File: config.mk
export PLATFORM = asap7
export DESIGN_NAME = dbus_dma_flat
export DESIGN_NICKNAME = d
export VERILOG_FILES = /design/src/rtl/dbus_pkg.sv /design/src/rtl/dbus_dma_if.sv /design/src/rtl/dbus_dma.sv /design/src/flat_wrapper.sv
export SDC_FILE = /design/constraint.sdc
export NUM_CORES = 1
export LEC_CHECK = 0
export BUFFER_PORTS_ARGS = -buffer_cell BUFx2_ASAP7_75t_R
export CAP_MARGIN = 20
export CORE_ASPECT_RATIO = 1.1
export CORE_MARGIN = 1.5
export CORE_UTILIZATION = 30
export CORNER = TC
export CTS_CLUSTER_SIZE = 10
export DETAILED_ROUTE_END_ITERATION = 8
export GPL_TIMING_DRIVEN = 0
export HOLD_SLACK_MARGIN = 2.0
export PLACE_DENSITY = 0.62
export SLEW_MARGIN = 20
export SYNTH_ARGS = -nofsm -noshare
export SYNTH_HDL_FRONTEND = slang
export SYNTH_SLANG_ARGS = --single-unit
File: constraint.sdc
# times in ps, capacitances in fF
create_clock -name clk -period 370 [get_ports clk]
set_input_delay 0 -clock clk [delete_from_list [all_inputs] [get_ports clk]]
set_output_delay 0 -clock clk [all_outputs]
set_load 5 [all_outputs]
File: src/rtl/dbus_pkg.sv
// Shared data-bus definitions: default widths, DMA state encoding and address map.
package dbus_pkg;

  localparam int unsigned DBUS_DW        = 16;
  localparam int unsigned DBUS_AW        = 16;
  localparam int unsigned DBUS_MEM_DEPTH = 8192;

  localparam logic [15:0] GPIO_IN_ADDR  = 16'h2000;
  localparam logic [15:0] GPIO_OUT_ADDR = 16'h2001;

  typedef enum logic [2:0] {
    S_IDLE,
    S_REQ,
    S_RD,
    S_WAIT,
    S_WR,
    S_DONE
  } dma_state_t;

endpackage

File: src/rtl/dbus_dma_if.sv
// Data-bus initiator port: arbiter handshake plus single-cycle address/data bus.
interface dbus_dma_if
  import dbus_pkg::*;
#(
  parameter int unsigned DW = DBUS_DW,
  parameter int unsigned AW = DBUS_AW
);
  logic          bus_req;
  logic          bus_gnt;
  logic [AW-1:0] bus_addr;
  logic [DW-1:0] bus_wdata;
  logic          bus_we;
  logic [DW-1:0] bus_rdata;

  modport master (
    output bus_req, bus_addr, bus_wdata, bus_we,
    input  bus_gnt, bus_rdata
  );

  modport slave (
    input  bus_req, bus_addr, bus_wdata, bus_we,
    output bus_gnt, bus_rdata
  );
endinterface

File: src/rtl/dbus_dma.sv
// Bus-master block copy engine: read-wait-write per word, ascending addresses.
module dbus_dma
  import dbus_pkg::*;
#(
  parameter int unsigned DW = DBUS_DW,
  parameter int unsigned AW = DBUS_AW
) (
  input  logic          clk,
  input  logic          rst,
  input  logic          start,
  input  logic [AW-1:0] src,
  input  logic [AW-1:0] dst,
  input  logic [AW-1:0] len,
  output logic          busy,
  output logic          done,
  dbus_dma_if.master    bus
);

  dma_state_t    state, state_nxt;
  logic [AW-1:0] src_r, dst_r, len_r, cnt;
  logic [DW-1:0] data_buf;
  logic [AW-1:0] last_idx;

  assign last_idx = len_r - AW'(1);

  always_ff @(posedge clk or posedge rst) begin
    if (rst) state <= S_IDLE;
    else     state <= state_nxt;
  end

  always_ff @(posedge clk or posedge rst) begin
    if (rst) begin
      src_r    <= '0;
      dst_r    <= '0;
      len_r    <= '0;
      cnt      <= '0;
      data_buf <= '0;
    end else begin
      if (state == S_IDLE && start) begin
        src_r <= src;
        dst_r <= dst;
        len_r <= len;
        cnt   <= '0;
      end
      // Read data arrives exactly one cycle after the RD address cycle.
      if (state == S_WAIT) data_buf <= bus.bus_rdata;
      if (state == S_WR && cnt != last_idx) cnt <= cnt + AW'(1);
    end
  end

  always_comb begin
    state_nxt = state;
    case (state)
      S_IDLE: if (start) state_nxt = (len == '0) ? S_DONE : S_REQ;
      S_REQ:  if (bus.bus_gnt) state_nxt = S_RD;
      S_RD:   state_nxt = S_WAIT;
      S_WAIT: state_nxt = S_WR;
      S_WR:   state_nxt = (cnt == last_idx) ? S_DONE : S_RD;
      S_DONE: state_nxt = S_IDLE;
      default: state_nxt = S_IDLE;
    endcase
  end

  always_comb begin
    busy          = (state != S_IDLE);
    done          = (state == S_DONE);
    bus.bus_req   = (state == S_REQ) || (state == S_RD) || (state == S_WAIT) || (state == S_WR);
    bus.bus_we    = (state == S_WR);
    bus.bus_addr  = '0;
    bus.bus_wdata = '0;
    case (state)
      S_RD: bus.bus_addr = src_r + cnt;
      S_WR: begin
        bus.bus_addr  = dst_r + cnt;
        bus.bus_wdata = data_buf;
      end
      default: ;
    endcase
  end

endmodule

File: src/flat_wrapper.sv
// flat-port wrapper written by rule: the top's interface ports become plain ports
module dbus_dma_flat import dbus_pkg::*;
#(
  parameter int unsigned DW = DBUS_DW,
  parameter int unsigned AW = DBUS_AW
)
  (clk, rst, start, src, dst, len, busy, done, bus_bus_req, bus_bus_addr, bus_bus_wdata, bus_bus_we, bus_bus_gnt, bus_bus_rdata);
  dbus_dma_if #(.DW(DW), .AW(AW)) bus_i ();
  input  logic clk;
  input  logic rst;
  input  logic start;
  input  logic [AW-1:0] src;
  input  logic [AW-1:0] dst;
  input  logic [AW-1:0] len;
  output logic busy;
  output logic done;
  output wire logic [$bits(bus_i.bus_req)-1:0] bus_bus_req;
  output wire logic [$bits(bus_i.bus_addr)-1:0] bus_bus_addr;
  output wire logic [$bits(bus_i.bus_wdata)-1:0] bus_bus_wdata;
  output wire logic [$bits(bus_i.bus_we)-1:0] bus_bus_we;
  input wire logic [$bits(bus_i.bus_gnt)-1:0] bus_bus_gnt;
  input wire logic [$bits(bus_i.bus_rdata)-1:0] bus_bus_rdata;
  assign bus_bus_req = bus_i.bus_req;
  assign bus_bus_addr = bus_i.bus_addr;
  assign bus_bus_wdata = bus_i.bus_wdata;
  assign bus_bus_we = bus_i.bus_we;
  assign bus_i.bus_gnt = bus_bus_gnt;
  assign bus_i.bus_rdata = bus_bus_rdata;
  dbus_dma #(.DW(DW), .AW(AW)) u_core (.clk(clk), .rst(rst), .start(start), .src(src), .dst(dst), .len(len), .busy(busy), .done(done), .bus(bus_i));
endmodule
Yosys cells after proc, flatten, opt, wreduce, memory -nomap -nowiden
Cells that the tools add are included.
W data, S select, Z words.

operators by class
  $add $sub $neg = 4
  eq/ne operators = 9
  multiplexer cells = 9
  reduce and logical (&&, ||, !) cells = 10

operator list
  cell                     number
  $mux W16                 3
  $add A16 B16 Y16         2
  $pmux W16 S2             1
  $add A16 B1 Y16 const B  1
  $eq A16 B16 Y1           1
  $logic_not A16 Y1        1
  $ne A16 B16 Y1           1
  $sub A16 B1 Y16 const B  1
  $pmux W3 S5              1
  $mux W3                  4
  $eq A3 B2 Y1 const B     2
  $eq A3 B3 Y1 const B     2
  $ne A2 B2 Y1 const B     2
  $eq A3 B1 Y1 const B     1
  $logic_not A3 Y1         1
  $logic_or A1 B1 Y1       3
  $reduce_bool A3 Y1       1
  $logic_and A1 B1 Y1      2
  $reduce_and A2 Y1        1
  $reduce_bool A2 Y1       1

storage, ports and cells
  register bits after elaboration = 83
  input bits = 68
  output and inout port bits = 36
  word-level logic and storage cells = 38

Longest topological paths before layout
  depth after elaboration = 4
  depth in mapped cells = 11

Least setup slack after synthesis
OpenSTA, ideal clock, no wires.

  path kind = register to register
  start = reg u_core.len_r[2]
  end = reg u_core.cnt[9]
  arrival time = 377.8 ps
  data required time = 351.1 ps
  setup slack = -26.6 ps
  stages on the path, launching flop included = 11
  buffers on the path = 2
  cell sequence = DFFASRHQNx1 AND4x1 BUFx6f AND4x1 XNOR2x1 AND5x2 AND5x2 OA21x2 BUFx3 AO21x1 AO22x2

between the ends
  cells in the longest elaborated chain, start to end = 4
  elaborated cells between the ends (all ways) = 5

ends and longest elaborated chain
  what                                                   line            source
  from (decl)                                            dbus_dma.sv:20  logic [AW-1:0] src_r, dst_r, len_r, cnt;
  from (signal assigned)                                 dbus_dma.sv:42  len_r <= len;
  $sub A16 B1 Y16 (*)                                    dbus_dma.sv:24  assign last_idx = len_r - AW'(1);
  $ne A16 B16 Y1 (*)                                     dbus_dma.sv:47  if (state == S_WR && cnt != last_idx) cnt <= cnt + AW'(1);
  $logic_and A1 B1 Y1 (*)                                dbus_dma.sv:47
  $mux W16 / $reduce_bool A2 Y1 (equally long branches)  n/a
  to (signal assigned)                                   dbus_dma.sv:47
  to (decl)                                              dbus_dma.sv:20

Every way passes the cells marked *; elsewhere a longest branch is shown, timed or not.
A chain may end at the register's enable or synchronous reset.

Worst setup path after layout
  start = reg u_core.state[1]
  end = out bus_bus_addr[15]

between the ends
  cells in the longest elaborated chain, start to end = 2
  elaborated cells between the ends (all ways) = 3

ends and longest elaborated chain
  what                                                 line                source
  from (decl)                                          dbus_dma.sv:19      dma_state_t state, state_nxt;
  from (signal assigned)                               dbus_dma.sv:28      else state <= state_nxt;
  $eq A3 B3 Y1 / $eq A3 B2 Y1 (equally long branches)  dbus_dma.sv:71      case (state)
  $pmux W16 S2 (*)                                     dbus_dma.sv:71
  to (decl)                                            flat_wrapper.sv:18  output wire logic [$bits(bus_i.bus_addr)-1:0] bus_bus_addr;

Marked as above.

==> impl_metrics.yaml <==
status:
  status: "finished with violations"
  violations: "negative setup slack"
floorplanning:
  dieArea_um2: 414
  core_area_um2: 294
  fp.dieH_um: 21.2
  placementRows: 66
  die-width_um: 19.5
  num_io_pins: 104
  initial_utilization: 0.307
pwr:
  power-per-cell-area_nw_per_um2: 7840
  switching_share: 0.359
  cell_internal_power_dissipation_uw: 685
  cellLeakagePower_nw: 126
  power.sequential.fraction: 0.293
  pwr-share-comb: 0.554
  ir_drop_mv: 3.36
  finalPower_mw: 1.07
  power.share.clock: 0.153
  netSwitchingPower_uw: 385
setup_path:
  crit_chain: "BUFx6f > BUFx6f > NAND2x2 > BUFx6f > OR4x1 > AND4x2 > AND4x2 > AND5x1 > OAI21x1 > AND3x1 > OA21x2 > BUFx4f"
  crit-reg2reg-launch: "u_core.len_r[10]"
  crit_path_start_kind: "register"
  cp_slowest_cell: "DFFASRHQNx1_ASAP7_75t_R"
  critPathTopFamily: "simple AND/OR/NAND/NOR gates"
  regToRegEndpoint: "u_core.cnt[2]"
  worst-path-max-fanout: 10
  worstSetupEndpointType: "output port"
  worst-endpoint-arrival_ps: 457
  worstSetupPathType: "reg -> out"
  critPathRequiredTime_ps: 370
  critPathBufInv: 4
  rr_worst_depth: 10
  max_stage_delay_ps: 65
  worst-r2r-setup-slack_ps: -15
  crit_path_frequent_cell: "BUFx6f_ASAP7_75t_R"
hold_path:
  worst_min_path_start: "src[13]"
  min_delay_path_depth: 5
  hold-path-endpoint: "u_core.src_r[13]"
  min_path_type: "in -> reg"
final_layout:
  areaGrowthSynthToFinish_pct: 51.1
  antenna_cells_inserted: 0
  finish.net_count: 1273
  layout.filler_cells: 1495
  sequential_standard_cell_area_um2: 31.5
  share_of_cells_above_drive_strength_1: 0.582
  layout.cells.most_common: "BUFx2_ASAP7_75t_R"
  final_design_instance_area_without_fill_um2: 136
  commonest_non_fill_non_tap_cells_in_the_layout: "378 x BUFx2_ASAP7_75t_R, 89 x OA21x2_ASAP7_75t_R, 84 x NAND2x1_ASAP7_75t_R"
  multi_input_comb_area_um2: 55.1
global_route:
  grt_start_max_net_pins: 35
  global_route.overflow_total: 0
  first_pass_grt_wire_length_um: 4050
  grt_pass1_vias: 7948
  grt_util_all_layers: 0.0754
synthesis:
  synth_seq_cells: 83
  synthesis.instances: 684
  share_of_synthesized_area_occupied_by_flip_flops_and_latches: 0.348
  asyncSetResetFlopFracSynth: 1.00
  synthAdderAreaFrac: 0.00581
  simple_gate_share_of_the_synthesized_area: 0.306
  synthesis.yosys.warnings: 1
  synth_compound_area_frac: 0.218
  yosys_most_used_dff: "DFFASRHQNx1_ASAP7_75t_R"
  postSynthAreaPerCell_um2: 0.132
  synth_comb_area_leader: "simple AND/OR/NAND/NOR gates"
  synth.cell_area_um2: 90.3
  post_synth_num_cell_types: 37
  synth_xor_area_frac: 0.0606
detailed_routing:
  avgViaCountPerCell: 6.48
  antenna_left: 0
  vias: 8700
  drc_errors: 0
  drt_first_pass_iters: 4
  wl_um: 2630
  post_drt_wl_per_cell_um: 1.96
  dr.first_iter.drc_count: 132
clock_network:
  clkSinkCount: 83
  cts.root.buffer_cell: "BUFx4_ASAP7_75t_R"
  tritoncts.num_buffers: 9
  clockBufferDepth: 2
  cts_htree_levels: 3
  path_clk_slew_ps: 28
  worst_skew_pair.late_latency_ps: 68
  tritoncts_clock_tree: "done"
sta:
  transition_time_of_the_tightest_slew_check_pin_ps: 110
  finalWorstPathRequiredPeriod_ps: 457
  timing.slew.headroom: 0.657
  report.final.setup_viol: 27
  final_min_period_over_clock_period: 1.23
  fin_skew_ps: 4.88
  slew_violations: 0
  final.setup.worst_slack_ps: -86.5
  timing_hold_violations_final: 0
  grt_setup_unrepaired: "true"
  max_freq_ghz: 2.19
  fin_tns_setup_ps: -1009
place:
  place.detailed.hpwl_um: 1830
  port-buffer-count: 103
  routabilityCongestion: 0.563
  place_area_um2: 106
flow_run:
  max_cap_viol_count: 0
repair_timing:
action,CTS,global route
pin swaps,36,20
gates resized for setup,89,17
hold endpoints to repair,123,48
cloned,4,0
endpoints found under the setup margin,64,53
setup buffers,50,6
hold buffers,215,48
power groups by stage:
stage | clock network [mW] | registers, mW | logic [mW]
finish | 0.164 | 0.313 | 0.593
global route | 0.175 | 0.316 | 0.616
CTS | 0.166 | 0.314 | 0.568
detailed placement | 0 | 0.328 | 0.416
global placement | 0 | 0.329 | 0.412
floorplan | 0 | 0.319 | 0.346
kinds of logic (layout without fill, tap and decap cells):
family / after synthesis / in the layout
XOR/XNOR: 34 / 34
flip-flops: 83 / 83
other: 1 / 83
AO/OA/AOI/OAI: 187 / 187
adder cells (fa/ha/maj): 4 / 4
AND/OR/NAND/NOR: 290 / 290
buffers and inverters: 85 / 529
flip-flops by register name (all words and copies together) (netlist names):
signal / cells
u_core.cnt: 16
u_core.state: 3
u_core.data_buf: 16
u_core.src_r: 16
u_core.dst_r: 16
u_core.len_r: 16
tightest hold or removal path, cell delays in order:
cell and delay (ps):
BUFx2_ASAP7_75t_R 15, BUFx2_ASAP7_75t_R 17, BUFx2_ASAP7_75t_R 18, OA21x2_ASAP7_75t_R 22, BUFx2_ASAP7_75t_R 17
cells in the mapped netlist (23+ instances only):
cell	instances	area [um^2]
OA21x2_ASAP7_75t_R	89	9.08
NAND2x1_ASAP7_75t_R	86	7.52
DFFASRHQNx1_ASAP7_75t_R	83	31.5
AO21x1_ASAP7_75t_R	51	4.46
BUFx2_ASAP7_75t_R	44	3.21
INVx1_ASAP7_75t_R	34	1.49
AND3x1_ASAP7_75t_R	33	2.89
AND4x1_ASAP7_75t_R	28	2.86
AND2x2_ASAP7_75t_R	26	2.27
NOR2x1_ASAP7_75t_R	24	2.10
OR4x1_ASAP7_75t_R	24	2.45
OR3x1_ASAP7_75t_R	23	2.01
final cells by class:
type,instances,share of cell area
buffer,50,0.0379
clock inverter,5,0.00331
sequential,83,0.231
inverter,35,0.0116
multi-input combinational,515,0.404
tie,83,0.0266
tap,132,0.0282
timing repair buffer,428,0.249
clock buffer,11,0.00855
stage by stage:
step / utilization / hold WS [ps] / cells / worst slack (ps)
after CTS: 0.446 / -0.942 / 1288 / -88.8
final: 0.463 / 3.78 / 1342 / -86.5
after floorplan: - / 10.7 / 766 / -9.97
after detailed placement: 0.361 / 21.7 / 1003 / -57.0
after global placement: 0.358 / 27.2 / 1001 / -53.7
after global routing: 0.463 / 2.15 / 1342 / -99.5
how the worst max path moves through the flow:
stage / from / to / slack, ps / cells past startpoint
floorplan: u_core.len_r[0] / u_core.cnt[9] / -10 / 11
global placement: u_core.state[2] / bus_bus_addr[15] / -54 / 11
detailed placement: u_core.state[2] / bus_bus_addr[15] / -57 / 11
CTS: u_core.state[1] / bus_bus_addr[14] / -89 / 11
global route: u_core.state[1] / bus_bus_addr[13] / -99 / 12
finish: u_core.state[1] / bus_bus_addr[15] / -87 / 12
routing by layer:
metal,vias to the layer above,track usage,routed length (um)
M1,3352,-,-
M2,4769,0.163,960
M3,495,0.163,1360
M4,84,0.0170,221
M5,0,0.0215,89
M6,0,0,0
M7,-,0,0
Note: power is estimated with default switching activity, not from simulation.
